$ cat src/rtl/ldw_mem_pkg.sv
// Shared types and constants for the ldw memory stage: FSM encoding, timeout default, MEM/WB bundle.
package ldw_mem_pkg;

  localparam logic ST_IDLE = 1'b0;
  localparam logic ST_BUSY = 1'b1;

  localparam int DEF_TIMEOUT = 255;

  typedef struct packed {
    logic        wreg;
    logic        m2reg;
    logic [31:0] mo;
    logic [31:0] alu;
    logic [4:0]  rn;
  } mw_t;

  localparam mw_t MW_BUBBLE = '0;

endpackage

$ cat src/rtl/ldw_mw_reg.sv
// MEM/WB pipeline register; loads every cycle, or a bubble when bubble=1.
// Latency 1; no backpressure (writeback always accepts).
module ldw_mw_reg
  import ldw_mem_pkg::*;
(
  input  logic clk,
  input  logic clrn,
  input  logic bubble,
  input  mw_t  d,
  output mw_t  q
);

  always_ff @(posedge clk or negedge clrn) begin
    if (!clrn) q <= MW_BUBBLE;
    else       q <= bubble ? MW_BUBBLE : d;
  end

endmodule

$ cat src/rtl/ldw_mem_stage.sv
// ldw MEM stage: word load/store over a req/ack bus with timeout, plus MEM/WB register.
// Latency 1 for non-memory ops, N+2 for memory ops; stalls upstream while the bus is outstanding.
module ldw_mem_stage
  import ldw_mem_pkg::*;
#(
  parameter int TIMEOUT = DEF_TIMEOUT
) (
  input  logic        clk,
  input  logic        clrn,
  input  logic        mwreg,
  input  logic        mm2reg,
  input  logic        mwmem,
  input  logic [31:0] malu,
  input  logic [31:0] mb,
  input  logic [4:0]  mrn,
  output logic [31:0] dmem_addr,
  output logic [31:0] dmem_wdata,
  output logic        dmem_we,
  output logic        dmem_req,
  input  logic        dmem_ack,
  input  logic [31:0] dmem_rdata,
  output logic        stall_mem,
  output logic        wwreg,
  output logic        wm2reg,
  output logic [31:0] wmo,
  output logic [31:0] walu,
  output logic [4:0]  wrn,
  output logic        mem_err
);

  localparam logic [7:0] CNT_LAST = 8'(TIMEOUT - 1);

  logic       state;
  logic [7:0] cnt;
  logic       memop, misal, busy, start, done, abort, err_now, hold;
  mw_t        mw_d, mw_q;

  always_comb begin
    memop   = mm2reg | mwmem;
    misal   = |malu[1:0];
    busy    = (state == ST_BUSY);
    start   = !busy && memop && !misal;
    done    = busy && dmem_ack;
    abort   = busy && !dmem_ack && (cnt == CNT_LAST);
    err_now = (!busy && memop && misal) || abort;
    hold    = start || (busy && !dmem_ack && !abort);
  end

  // Gated by clrn so nothing upstream is held while the stage is in reset.
  assign stall_mem = clrn & hold;

  // A failed access keeps its fields but loses its register write.
  always_comb begin
    mw_d       = MW_BUBBLE;
    mw_d.wreg  = mwreg & ~err_now;
    mw_d.m2reg = mm2reg;
    mw_d.mo    = (done && mm2reg) ? dmem_rdata : 32'd0;
    mw_d.alu   = malu;
    mw_d.rn    = mrn;
  end

  always_ff @(posedge clk or negedge clrn) begin
    if (!clrn) begin
      state      <= ST_IDLE;
      cnt        <= 8'd0;
      dmem_req   <= 1'b0;
      dmem_we    <= 1'b0;
      dmem_addr  <= 32'd0;
      dmem_wdata <= 32'd0;
      mem_err    <= 1'b0;
    end else begin
      mem_err <= err_now;
      if (!busy) begin
        if (start) begin
          state      <= ST_BUSY;
          cnt        <= 8'd0;
          dmem_req   <= 1'b1;
          dmem_addr  <= malu;
          dmem_wdata <= mb;
          dmem_we    <= mwmem & ~mm2reg;
        end
      end else if (done || abort) begin
        state    <= ST_IDLE;
        dmem_req <= 1'b0;
        dmem_we  <= 1'b0;
      end else begin
        cnt <= cnt + 8'd1;
      end
    end
  end

  ldw_mw_reg u_mw_reg (
    .clk    (clk),
    .clrn   (clrn),
    .bubble (hold),
    .d      (mw_d),
    .q      (mw_q)
  );

  assign wwreg  = mw_q.wreg;
  assign wm2reg = mw_q.m2reg;
  assign wmo    = mw_q.mo;
  assign walu   = mw_q.alu;
  assign wrn    = mw_q.rn;

endmodule
$ cat config.mk
export PLATFORM = ihp-sg13g2
export DESIGN_NAME = ldw_mem_stage
export DESIGN_NICKNAME = d
export VERILOG_FILES = /design/src/rtl/ldw_mem_pkg.sv /design/src/rtl/ldw_mw_reg.sv /design/src/rtl/ldw_mem_stage.sv
export SDC_FILE = /design/constraint.sdc
export NUM_CORES = 1
export LEC_CHECK = 0
export ABC_AREA = 1
export CAP_MARGIN = 10
export CORE_UTILIZATION = 62
export CTS_CLUSTER_DIAMETER = 200
export CTS_CLUSTER_SIZE = 6
export DETAILED_ROUTE_END_ITERATION = 8
export DONT_BUFFER_PORTS = 1
export PLACE_DENSITY = 0.84
export SETUP_SLACK_MARGIN = 0.2
export SLEW_MARGIN = 0
export SYNTH_ARGS = -nofsm -noshare
export SYNTH_HDL_FRONTEND = slang
export SYNTH_SLANG_ARGS = --single-unit
$ cat constraint.sdc
create_clock -name clk -period 1.7 [get_ports clk]
set_input_delay 0.34 -clock clk [delete_from_list [all_inputs] [get_ports clk]]
set_output_delay 0.34 -clock clk [all_outputs]
set_load 0.005 [all_outputs]
# --- After elaboration in Yosys (flattened, before gate mapping) ---
# Index checks and enable logic that the tools add are counted.
word_totals:
  register_bits: 147
  output_inout_bits: 139
  inputBits: 107
  word_cells: 56
classes:
  eq_ne: 3
  mux: 13
  reduce_logical: 20
  addsub: 1
  bitwise: 7
op_table:
  columns: ["operator", "n"]
  rows:
  - ["two-way mux 71 bit", 1]
  - ["two-way mux 32 bit", 1]
  - ["two-way mux 8 bit", 3]
  - ["adder 8 x 1 -> 8 bit, second input constant", 1]
  - ["equality test 8 bit, second input constant", 1]
  - ["logical AND 1 bit", 8]
  - ["two-way mux 1 bit", 8]
  - ["AND reduction 2 bit", 3]
  - ["zero test 1 bit", 4]
  - ["AND 1 bit", 3]
  - ["logical OR 1 bit", 3]
  - ["NOT 1 bit", 3]
  - ["inequality test 2 x 1 -> 1 bit, second input constant", 1]
  - ["inequality test 2 bit, second input constant", 1]
  - ["nonzero test 2 bit", 1]
  - ["OR reduction 2 bit", 1]
  - ["bitwise OR 1 bit", 1]

# --- Logic depth before layout (Yosys ltp) ---
# Gate-level depths: netlist of run 1.
depth:
  depth_word: 7
  mapped_depth: 9
  ltp_nobuf: 8

# --- Cells and area by module ---
# Synthesis of run 1 repeated with hierarchy kept, for this count alone.
unflattened:
  hier_cells: 483
  hier_area_um2: 10984.4
by_module_without_submodules:
  columns: ["module", "seq_area_each_um2", "n_inst", "cells_each", "area_each_um2"]
  rows:
  - ["ldw_mem_stage", 3723.1, 1, 262, 5987.5]
  - ["ldw_mw_reg", 3478.2, 1, 221, 4996.9]

# --- Worst setup path after synthesis of run 1 ---
# Ideal clock, no wire load.
synth_path:
  path_kind: "input to output"
  from: "input port dmem_ack"
  to: "output port stall_mem"
  t_arrival_ns: 0.943
  path_stages: 8
  setup_slack_ns: 0.417
  path_buffers: 1
  required_ns: 1.360
  path_cell_list: "inv_1 > nand2_1 > nor2_1 > nand3_1 > nand2_2 > nand2_2 > buf_4 > and2_1"
synth_via:
  elab_chain_cells: 7
synth_rtl:
  columns: ["element", "line_no", "rtl"]
  rows:
  - ["start, declared", "ldw_mem_stage.sv:20", "input logic dmem_ack,"]
  - ["zero test 1 bit (*)", "ldw_mem_stage.sv:44, ldw_mem_stage.sv:46", null]
  - ["logical AND 1 bit (*)", "ldw_mem_stage.sv:44, ldw_mem_stage.sv:46", null]
  - ["logical AND 1 bit", "ldw_mem_stage.sv:44", "abort = busy && !dmem_ack && (cnt == CNT_LAST);"]
  - ["zero test 1 bit", "ldw_mem_stage.sv:46", "hold = start || (busy && !dmem_ack && !abort);"]
  - ["logical AND 1 bit (*)", "ldw_mem_stage.sv:46", null]
  - ["logical OR 1 bit (*)", "ldw_mem_stage.sv:46", null]
  - ["AND 1 bit (*)", "ldw_mem_stage.sv:50", "assign stall_mem = clrn & hold;"]
  - ["end, declared", "ldw_mem_stage.sv:22", "output logic stall_mem,"]
# Mark *: on every way between the ends. The rest lies on a longest branch, timed or not.

# --- Worst setup path after layout of run 1 ---
layout_path:
  from: "register cnt[4]"
  to: "output port stall_mem"
layout_via:
  elab_chain_cells: 6
layout_rtl:
  columns: ["element", "line_no", "rtl"]
  rows:
  - ["start, declared", "ldw_mem_stage.sv:34", "logic [7:0] cnt;"]
  - ["start signal, assigned", "ldw_mem_stage.sv:87", "cnt <= cnt + 8'd1;"]
  - ["equality test 8 bit", "ldw_mem_stage.sv:44", null]
  - ["logical AND 1 bit", "ldw_mem_stage.sv:44", null]
  - ["zero test 1 bit", "ldw_mem_stage.sv:46", null]
  - ["logical AND 1 bit", "ldw_mem_stage.sv:46", null]
  - ["logical OR 1 bit", "ldw_mem_stage.sv:46", null]
  - ["AND 1 bit", "ldw_mem_stage.sv:50", null]
# No other way between the ends.

==> run summary, run 1 <==
Result of the run -> complete, but fails checks
Violated checks -> max-fanout violations
Share of the yosys chip area belonging to registers -> 72.47%
Sequential cell area -> 7214 µm²
Number of cells traversed by the worst register-to-register path -> 7
Average size of a mapped cell -> 22.48 µm²
Via count of the first global-routing pass -> 3617
Slowest cell on the critical path -> dfrbpq_2
Areal power density over the cells -> 700.7 nW/µm²
Router iterations before antenna repair -> 4
Relative max-transition margin -> 89.51%
Well Taps -> 0
Netlist cell types -> 19
Initial detailed-routing violation count -> 278
Crit end category -> output pin
Final hold violation count -> 0
Vias per Instance -> 6.448
Avg WL per Cell -> 37.58 µm
Post-Layout Inst Area -> 11880 µm²
Half-perimeter wire length after placement -> 13780 µm
Metal2 routed wirelength after detailed routing -> 12730 µm
Starting density of the core -> 63.11%
Die H -> 161.6 µm
Post-Syn Nets -> 549
Number of standard-cell rows in the floorplan -> 33
Req. time, crit path -> 1.36 ns
Area post-placement -> 9961 µm²
Int Pwr -> 6904 µW
DRC violations left -> 0
Cell type with the highest aggregate area in the netlist -> dfrbpq_1
R2R Path End -> dmem_addr[21]$_DFFE_PN0P_
DRT antenna net count -> 0
Final nets -> 676
Final Max Tran Viols -> 0
First-pass GRT wire length -> 30280 µm
Sum Neg Setup Slack -> 0 ns
Share of total power in combinational logic -> 5.6%
Maxcap violations -> 0
Peak per-stage delay on the critical path -> 0.21 ns
Amount of wire on Metal4 after detailed routing -> 801 µm
Number of buffers created by CTS -> 49
Leakage Power -> 0.3472 µW
Origin of the critical flop-to-flop path -> busy$_DFF_PN0_
Share of total power in the clock network -> 28.8%
Root buf cell -> buf_4
Most frequent CP cell -> nand2_2
Number of port buffers -> 0
Die span in x -> 161.6 µm
Total of flip-flops plus latches after synthesis -> 147
Max-fanout violation count -> 1
Clock skew after layout -> 0.01370 ns
Clock-pin transition on the worst setup and hold timing paths -> 0.04 ns
Fmax achieved -> 0.6892 GHz
Vias -> 3740
Net switching component of the power -> 1416 µW
Largest fanout of any net on the critical path -> 4
Aggregate routed wire length -> 21800 µm
Footprint of the multi-input gates -> 2310 µm²
Longest Clk Path Bufs -> 3
Final global-route overflow total -> 0
VDD IR-drop max -> 6.847 mV
Share of the synthesized area in the top cell type -> 72.47%
Class of the worst hold path -> in -> async
Cell-by-cell trace of the critical path -> nand2_2 > nor2b_2 > nand3_1 > nand2_2 > nand2_2 > and2_2
Share of final-layout standard cells stronger than drive strength 1 -> 15.17%
Relative contribution of sequential cells to total power -> 65.6%
Worst setup path category -> reg -> out
Worst-case register-to-register setup slack -> 0.37 ns
Slew at the pin closest to its max-slew limit -> 0.2631 ns
Boundary pin count -> 246
Worst EP arrival -> 1.11 ns
Global Route Usage Sum -> 10.69%
Unrepaired setup endpoints after global routing -> true
Cell area after synthesis -> 9937 µm²
Top area cells in the synthesized netlist -> dfrbpq_1 72%, mux2_1 5.8%, nand2_1 4.0%, nor2b_1 3.6%, o21ai_1 2.9%
Die area -> 26110 µm²
Core region area -> 15750 µm²
Warnings from Yosys -> 1
Part of the cycle the worst path needs -> 85.35%
Switching portion of total power -> 17.02%
Pin count of the biggest net entering global routing -> 149
Metal3 Wirelength -> 8266 µm
TritonCTS clock tree -> done
Antenna violations before repair -> 0
Clock H-tree levels -> 5
Routability congestion estimate from global placement -> 0.5756
P&R area growth vs syn -> 19.50%
Latest clock arrival within the worst-skew pair -> 0.43 ns
Number of standard cells after synthesis -> 442
Crit start category -> register
Post-route minimum period -> 1.451 ns
Final antenna diode count -> 0
TritonCTS Sinks -> 147
Filler cell count in the final layout -> 558
Count of final setup violators -> 0
-- worst max-delay path: cells and delay by family, from the launching register on --
kind / cells / cell delay, ns
simple gates: 6 / 0.48
flops: 1 / 0.21
-- cells by family after synthesis --
group | count (synthesis) | synth area share (%)
AO/OA/AOI/OAI | 38 | 3.469
flip-flops | 147 | 72.47
multiplexers | 32 | 5.843
AND/OR/NAND/NOR | 161 | 13.77
buffers and inverters | 64 | 4.455
-- per-layer routing --
layer	share of wire [%]	track usage, %	vias to the layer above
Metal3	38	14.76	139
Metal2	58	29.66	1821
Metal4	3.7	0.1389	0
Metal1	-	-	1780
Metal5	0	0	-
-- timing repair --
| action | 4_1_cts | 5_1_grt |
|---|---|---|
| hold buffers | 39 | 13 |
| pin swaps | 1 | 4 |
| cloned | 0 | 0 |
| setup endpoints to repair | 1 | 1 |
| endpoints found under the hold margin | 39 | 13 |
| resized for setup | 6 | 6 |
| setup buffers | 5 | 10 |
-- area by class of cell --
type	instances	area share (%)
flip-flops and latches	147	60.75
multi-input cells	231	19.45
clock buffers	49	7.212
repair buffers	96	9.977
inverters	44	2.017
clock inverters	13	0.5959
-- sequential cells by signal, indices dropped and copies added, names as in the netlist --
signal      flops
dmem_addr      32
u_mw_reg.q     71
mem_err         1
cnt             8
dmem_req        1
busy            1
dmem_wdata     32
dmem_we         1
-- power groups by stage --
stage / Combinational [µW] / Sequential (µW) / Clock [µW]
final: 465 / 5460 / 2400
after global routing: 512 / 5490 / 2600
after CTS: 426 / 5470 / 2400
after detailed placement: 368 / 5510 / 0
after global placement: 340 / 5500 / 0
after floorplan: 307 / 5400 / 0
-- placed cells by master (no fill, tap or decap), drive strengths merged --
cell type / instances
dfrbpq: 147
nand2b: 1
nor2b: 40
nor2: 41
buf: 93
inv: 57
o21ai: 32
dlygate4sd3: 52
mux2: 32
a21oi: 6
nand2: 58
nor3: 2
nand3: 16
and2: 3
-- per-stage QoR --
| step | setup slack (ns) | util (%) | hold slack (ns) | power [µW] | cells |
|---|---|---|---|---|---|
| finish | 0.2491 | 75.41 | 0.02821 | 8321 | 580 |
| global route | 0.1672 | 75.41 | 0.0001253 | 8610 | 580 |
| CTS | 0.2112 | 73.51 | 0.0003925 | 8294 | 557 |
| detailed placement | 0.2731 | 63.26 | 0.3053 | 5876 | 451 |
| global placement | 0.3216 | 63.26 | 0.2987 | 5844 | 451 |
| floorplan | 0.4175 | - | 0.2649 | 5703 | 442 |
-- synthesized netlist by cell type (all sizes together) --
library cell and number:
nand3 16, nor3 2, nand2 58, nor2b 40, inv 44, a21oi 6, mux2 32, nand2b 1
buf 20, and2 3, nor2 41, o21ai 32, dfrbpq 147
-- worst max-delay path by stage --
stage | start | end | slack (ns) | cells past startpoint
detailed placement | mm2reg | dmem_addr[21]$_DFFE_PN0P_ | 0.27 | 7
floorplan | dmem_ack | stall_mem | 0.42 | 8
finish | cnt[4]$_DFFE_PN0P_ | stall_mem | 0.25 | 6
CTS | busy$_DFF_PN0_ | stall_mem | 0.21 | 6
global route | busy$_DFF_PN0_ | stall_mem | 0.17 | 6
global placement | mm2reg | dmem_wdata[25]$_DFFE_PN0P_ | 0.32 | 6
(Power assumes the default switching activity.)
==> run 2: changes to the inputs <==
CORE_UTILIZATION = 60   (was 62)
PLACE_DENSITY = 0.78   (was 0.84)
clock period = 1.6 ns   (was 1.7 ns; I/O delays follow)
==> run 2 against run 1 <==
  * Clock power increased by 6%
  * Core utilization increased by 3.4 points
  * Largest cell class unchanged
  * Clock-buffer cell count unchanged
  * Via count increased by 3.5%
  * Power increased by 7.2%
  * Sequential cell count unchanged
  * Critical path depth increased by 11
  * The flow still finishes with violations (max-fanout violations)
  * Die area increased by 2.6%
==> run summary, run 2 (synthesized netlist as in run 1, its figures left out) <==
Result of the run -> complete, but fails checks (unchanged)
Violated checks -> max-fanout violations (unchanged)
Avg WL per Cell -> 36.12 µm (was 37.58 µm)
Number of cells traversed by the worst register-to-register path -> 17 (was 7)
Starting density of the core -> 62.16% (was 63.11%)
Die span in x -> 163.7 µm (was 161.6 µm)
Worst setup path category -> reg -> reg (was reg -> out)
Leakage Power -> 0.3326 µW (was 0.3472 µW)
Commonest cells after routing, fill and taps aside -> 138 x dfrbpq_1, 88 x dlygate4sd3_1, 56 x inv_1 (was 140 x dfrbpq_1, 57 x inv_1, 52 x nand2_1, 52 x dlygate4sd3_1, 41 x buf_1)
Peak per-stage delay on the critical path -> 0.19 ns (was 0.21 ns)
Buf+Inv Stages, Crit Path -> 12 (was 0)
DRT antenna net count -> 0 (unchanged)
Worst EP arrival -> 1.88 ns (was 1.11 ns)
Top delay family on crit path -> buffers and inverters (was simple AND/OR/NAND/NOR gates)
Clock skew after layout -> 0.01151 ns (was 0.01370 ns)
Global Route Usage Sum -> 10.80% (was 10.69%)
Boundary pin count -> 246 (unchanged)
Clock-pin transition on the worst setup and hold timing paths -> 0.05 ns (was 0.04 ns)
TritonCTS clock tree -> done (unchanged)
Crit end category -> register (was output pin)
Longest Clk Path Bufs -> 3 (unchanged)
Flip-flop count of the largest register, all copies and words added -> 71 (unchanged)
First-pass GRT wire length -> 31490 µm (was 30280 µm)
Die area -> 26800 µm² (was 26110 µm²)
Half-perimeter wire length after placement -> 13790 µm (was 13780 µm)
Via count of the first global-routing pass -> 3787 (was 3617)
Amount of wire on Metal4 after detailed routing -> 1160 µm (was 801 µm)
Clock H-tree levels -> 5 (unchanged)
Final nets -> 726 (was 676)
Slew at the pin closest to its max-slew limit -> 0.2545 ns (was 0.2631 ns)
Final cell count without fillers -> 630 (was 580)
Most common cell after layout, fill and taps aside -> dfrbpq_1 (unchanged)
Metal2 routed wirelength after detailed routing -> 12880 µm (was 12730 µm)
Die H -> 163.7 µm (was 161.6 µm)
Core region area -> 15990 µm² (was 15750 µm²)
DRC violations left -> 0 (unchanged)
Final antenna diode count -> 0 (unchanged)
Number of port buffers -> 0 (unchanged)
Initial detailed-routing violation count -> 300 (was 278)
Vias per Instance -> 6.144 (was 6.448)
Aggregate routed wire length -> 22760 µm (was 21800 µm)
Final Max Tran Viols -> 0 (unchanged)
Crit start category -> register (unchanged)
Class of the worst hold path -> in -> async (unchanged)
Final global-route overflow total -> 0 (unchanged)
Cell-by-cell trace of the critical path -> nand2_1 > nor2_2 > nand3_1 > buf_1 > buf_1 > buf_1 > buf_1 > buf_1 > buf_1 > buf_1 > buf_1 > buf_1 > buf_1 > buf_1 > buf_2 > a21oi_2 > a21oi_2 (was nand2_2 > nor2b_2 > nand3_1 > nand2_2 > nand2_2 > and2_2)
VDD IR-drop max -> 12.10 mV (was 6.847 mV)
P&R area growth vs syn -> 26.77% (was 19.50%)
Cell total after placement -> 451 (unchanged)
Areal power density over the cells -> 708.3 nW/µm² (was 700.7 nW/µm²)
Well Taps -> 0 (unchanged)
Most frequent CP cell -> buf_1 (was nand2_2)
Max-fanout violation count -> 1 (unchanged)
Hold slack -> 0.007160 ns (was 0.02821 ns)
Fmax achieved -> 0.6309 GHz
Root buf cell -> buf_4 (unchanged)
Share of final-layout standard cells stronger than drive strength 1 -> 15.56% (was 15.17%)
Number of standard-cell rows in the floorplan -> 33 (unchanged)
Post-route minimum period -> 1.585 ns
TritonCTS Sinks -> 147 (unchanged)
Part of the cycle the worst path needs -> 99.07%
Leading registers by flop count -> u_mw_reg.q x71, dmem_addr x32, dmem_wdata x32 (unchanged)
Slowest cell on the critical path -> dfrbpq_2 (unchanged)
Vias -> 3871 (was 3740)
Metal3 Wirelength -> 8721 µm (was 8266 µm)
Logic depth of the worst path, buffers included -> 17 (was 6)
Latest clock arrival within the worst-skew pair -> 0.43 ns (about the same)
Total power draw -> 8923 µW (was 8321 µW)
Relative max-transition margin -> 89.85% (was 89.51%)
Routability congestion estimate from global placement -> 0.5544 (was 0.5756)
Largest fanout of any net on the critical path -> 2 (was 4)
Count of final setup violators -> 0 (unchanged)
Final hold violation count -> 0 (unchanged)
Unrepaired setup endpoints after global routing -> true (unchanged)
Number of buffers created by CTS -> 49 (unchanged)
Register ranked first by flip-flop count -> u_mw_reg.q (unchanged)
Req. time, crit path -> 1.90 ns (was 1.36 ns)
Pin count of the biggest net entering global routing -> 149 (unchanged)
Maxcap violations -> 0 (unchanged)
Router iterations before antenna repair -> 4 (unchanged)
Antenna violations before repair -> 0 (unchanged)
==> run 2: changes by cell type in the layout (fill, tap and decap cells not counted), sizes merged <==
cell         before  now
buf              93  107
dlygate4sd3      52   88
==> run 2: layout make-up <==
| type | instances | area [µm²] |
|---|---|---|
| fillers | 521 | 3389 |
| multi-input cells | 231 | 2341 |
| repair buffers | 146 | 1871 |
| flip-flops and latches | 147 | 7218 |
| inverters | 44 | 241.3 |
| clock inverters | 13 | 70.76 |
| clock buffers | 49 | 856.4 |
==> run 2: stage by stage <==
stage / setup slack [ns] / instance area [µm²] / setup TNS [ns] / utilization, %
4_1_cts: 0.1950 / 12090 / 0 / 75.63
3_5_place_dp: 0.1969 / 9956 / 0 / 62.27
2_1_floorplan: 0.3575 / 9937 / 0 / -
3_3_place_gp: 0.2412 / 9956 / 0 / 62.27
6_report: 0.01488 / 12600 / 0 / 78.80
5_1_grt: -0.08559 / 12600 / -0.1248 / 78.80
==> run 2: worst paths after layout <==
| path | startpoint | slack (ns) | endpoint |
|---|---|---|---|
| min | clrn | 0.007 | cnt[7]$_DFFE_PN0P_ |
| min in group clk | malu[8] | 0.01 | u_mw_reg.q[13]$_DFF_PN0_ |
| min reg2reg | dmem_addr[19]$_DFFE_PN0P_ | 0.31 | dmem_addr[19]$_DFFE_PN0P_ |
| max reg2reg | cnt[1]$_DFFE_PN0P_ | 0.01 | cnt[0]$_DFFE_PN0P_ |
| max | cnt[1]$_DFFE_PN0P_ | 0.01 | cnt[0]$_DFFE_PN0P_ |
| max in group asynchronous | clrn | 1.45 | u_mw_reg.q[30]$_DFF_PN0_ |
==> run 2: per-layer routing <==
| metal | GRT usage (%) | part of all wire [%] | vias up |
|---|---|---|---|
| Metal2 | 29.28 | 57 | 1852 |
| Metal3 | 14.85 | 38 | 141 |
| Metal4 | 0.8219 | 5.1 | 0 |
| Metal1 | - | - | 1878 |
| Metal5 | 0 | 0 | - |
==> run 2: power breakdown <==
group	total, µW	internal (µW)	switching, µW
registers	5810	5550	259
logic	574	332	242
clock network	2540	1510	1030
total	8920	7390	1530
==> run 2: what timing repair did <==
action                                 4_1_cts  5_1_grt
setup endpoints to repair                    1        4
endpoints found under the hold margin       61       27
pin swaps                                    3        2
setup buffers                               25        4
hold buffers                                61       27
gates resized for setup                     13        9
==> run 2: worst reg2reg max path: cells and delay by family, from the launching register on <==
kind                   cells  stage delay [ns]
DFF                        1             0.19
AOI/OAI and AO/OA          2             0.12
and+or+nand+nor            3             0.29
buffers and inverters     12             0.84
==> run 3: changes to the inputs <==
MAX_ROUTING_LAYER = Metal4   (was default)
PLACE_DENSITY = 0.81   (was 0.78)
==> run 3 against run 2 <==
  * The flow still finishes with violations (max-fanout violations)
  * Critical endpoint unchanged
  * Core utilization is 0.64 points higher
  * Register-to-register slack hardly changed
  * Cell area is 0.81% higher
  * Clock-buffer cell count stayed put
  * Worst setup slack better by 0.013 ns
  * Critical path depth is 1 higher
==> run summary, run 3 (synthesized netlist as in run 1, its figures left out) <==
Cell total after placement -> 454 (was 451)
Net switching component of the power -> 1600 µW (was 1530 µW)
Core region area -> 15990 µm² (unchanged)
Unrepaired setup endpoints after global routing -> true (unchanged)
Vias per Instance -> 6.382 (was 6.144)
Filler cell count in the final layout -> 505 (was 521)
Worst EP arrival -> 1.88 ns (about the same)
Share of final-layout standard cells stronger than drive strength 1 -> 17.03% (was 15.56%)
Max-fanout violation count -> 1 (unchanged)
Die H -> 163.7 µm (unchanged)
Starting density of the core -> 62.16% (unchanged)
Aggregate routed wire length -> 24540 µm (was 22760 µm)
Well Taps -> 0 (unchanged)
Clock H-tree levels -> 5 (unchanged)
Pin count of the biggest net entering global routing -> 149 (unchanged)
Worst setup path category -> reg -> reg (unchanged)
TritonCTS clock tree -> done (unchanged)
Number of cells traversed by the worst register-to-register path -> 18 (was 17)
Fmax achieved -> 0.6359 GHz (was 0.6309 GHz)
DRC violations left -> 0 (unchanged)
Crit start category -> register (unchanged)
Final Max Tran Viols -> 0 (unchanged)
Post-route minimum period -> 1.573 ns (was 1.585 ns)
Relative max-transition margin -> 92.30% (was 89.85%)
Share of total power in combinational logic -> 6.5% (was 6.4%)
Violated checks -> max-fanout violations (unchanged)
Initial detailed-routing violation count -> 331 (was 300)
Half-perimeter wire length after placement -> 14650 µm (was 13790 µm)
Sum Neg Setup Slack -> 0 ns (unchanged)
Die span in x -> 163.7 µm (unchanged)
Leading registers by flop count -> u_mw_reg.q x71, dmem_addr x32, dmem_wdata x32 (unchanged)
Die area -> 26800 µm² (unchanged)
Boundary pin count -> 246 (unchanged)
Commonest cells after routing, fill and taps aside -> 138 x dfrbpq_1, 91 x dlygate4sd3_1, 57 x inv_1 (was 138 x dfrbpq_1, 88 x dlygate4sd3_1, 56 x inv_1)
Latest clock arrival within the worst-skew pair -> 0.44 ns (was 0.43 ns)
Hold slack -> 0.003790 ns (was 0.007160 ns)
Largest fanout of any net on the critical path -> 2 (unchanged)
Most common cell after layout, fill and taps aside -> dfrbpq_1 (unchanged)
Clock-pin transition on the worst setup and hold timing paths -> 0.04 ns (was 0.05 ns)
Final hold violation count -> 0 (unchanged)
Count of final setup violators -> 0 (unchanged)
TritonCTS Sinks -> 147 (unchanged)
Slew at the pin closest to its max-slew limit -> 0.1931 ns (was 0.2545 ns)
P&R area growth vs syn -> 27.79% (was 26.77%)
Final global-route overflow total -> 0 (unchanged)
Maxcap violations -> 0 (unchanged)
Areal power density over the cells -> 709.1 nW/µm² (was 708.3 nW/µm²)
Final nets -> 730 (was 726)
Part of the cycle the worst path needs -> 98.29% (was 99.07%)
Vias -> 4046 (was 3871)
Clock skew after layout -> 0.02124 ns (was 0.01151 ns)
Crit end category -> register (unchanged)
Share of total power in the clock network -> 28.8% (was 28.5%)
Relative contribution of sequential cells to total power -> 64.6% (was 65.1%)
Root buf cell -> buf_4 (unchanged)
Router iterations before antenna repair -> 5 (was 4)
Avg WL per Cell -> 38.71 µm (was 36.12 µm)
Int Pwr -> 7405 µW (was 7392 µW)
Req. time, crit path -> 1.90 ns (about the same)
First-pass GRT wire length -> 33240 µm (was 31490 µm)
Number of port buffers -> 0 (unchanged)
Switching portion of total power -> 17.77% (was 17.15%)
DRT antenna net count -> 0 (unchanged)
Number of buffers created by CTS -> 49 (unchanged)
Final cell count without fillers -> 634 (was 630)
Global Route Usage Sum -> 16.02% (was 10.80%)
Flip-flop count of the largest register, all copies and words added -> 71 (unchanged)
Leakage Power -> 0.3312 µW (was 0.3326 µW)
Longest Clk Path Bufs -> 3 (unchanged)
Result of the run -> complete, but fails checks (unchanged)
Number of standard-cell rows in the floorplan -> 33 (unchanged)
Final antenna diode count -> 0 (unchanged)
Register ranked first by flip-flop count -> u_mw_reg.q (unchanged)
Via count of the first global-routing pass -> 3932 (was 3787)
VDD IR-drop max -> 16.16 mV (was 12.10 mV)
Class of the worst hold path -> in -> async (unchanged)
Antenna violations before repair -> 0 (unchanged)
Routability congestion estimate from global placement -> 0.7042 (was 0.5544)
[run 3: cell count changes in the layout (fill, tap and decap cells not counted), sizes merged]
cell,previous run,this run
buf,107,108
dlygate4sd3,88,91
[run 3: final timing paths]
kind / end / slack, ns / startpoint
worst max register to register: cnt[0]$_DFFE_PN0P_ / 0.03 / cnt[4]$_DFFE_PN0P_
worst min-delay path: u_mw_reg.q[63]$_DFF_PN0_ / 0.004 / clrn
worst min register to register: dmem_addr[0]$_DFFE_PN0P_ / 0.30 / dmem_addr[0]$_DFFE_PN0P_
min in group clk: u_mw_reg.q[26]$_DFF_PN0_ / 0.02 / malu[21]
worst max-delay path: cnt[0]$_DFFE_PN0P_ / 0.03 / cnt[4]$_DFFE_PN0P_
max in group asynchronous: u_mw_reg.q[20]$_DFF_PN0_ / 1.48 / clrn
[run 3: power groups by stage]
| stage | clock network [µW] | registers [µW] | logic, µW |
|---|---|---|---|
| CTS | 2550 | 5820 | 520 |
| global placement | 0 | 5850 | 381 |
| global route | 2800 | 5850 | 643 |
| detailed placement | 0 | 5860 | 404 |
| floorplan | 0 | 5730 | 326 |
| finish | 2600 | 5820 | 589 |
[run 3: timing repair]
action                                 CTS  global route
resized for setup                       20             3
hold buffers                            64            27
endpoints found under the hold margin   64            27
setup buffers                           24             3
pin swaps                                4             2
cloned                                   0             0
setup endpoints to repair                1            11
[run 3: layer usage]
metal	wire length (µm)	GRT usage (%)	share of wire, %
Metal2	14420	32.93	59
Metal3	8984	14.97	37
Metal4	1136	0.4795	4.6
Metal5	0	-	0
[run 3: layout make-up]
cell class / instances / area (µm²) / share of cell area (%)
Inverter: 44 / 239.5 / 1.886
Clock inverter: 13 / 70.76 / 0.5572
Multi-Input combinational cell: 231 / 2328 / 18.33
Timing Repair Buffer: 150 / 1987 / 15.65
Clock buffer: 49 / 856.4 / 6.744
Sequential cell: 147 / 7218 / 56.84
[run 3: through the flow]
stage          total power (µW)  setup slack [ns]  instance area, µm²  util, %
6_report                   9005           0.02743               12700    79.43
4_1_cts                    8891            0.1613               12230    76.51
3_3_place_gp               6235            0.3022               10030    62.74
5_1_grt                    9294          -0.05414               12700    79.43
2_1_floorplan              6059            0.3575                9937        -
3_5_place_dp               6262            0.2695               10030    62.74
[run 3: critical path: stages (launching register included)]
cell      delay [ns]
dfrbpq_2        0.20
nand2_2         0.07
nor2b_2         0.07
nand3_1         0.10
buf_1           0.09
buf_2           0.08
buf_1           0.07
buf_1           0.08
buf_1           0.07
buf_1           0.07
buf_1           0.07
buf_1           0.07
buf_1           0.06
buf_1           0.06
buf_1           0.06
buf_1           0.06
buf_2           0.09
a21oi_2         0.06
a21oi_1         0.03
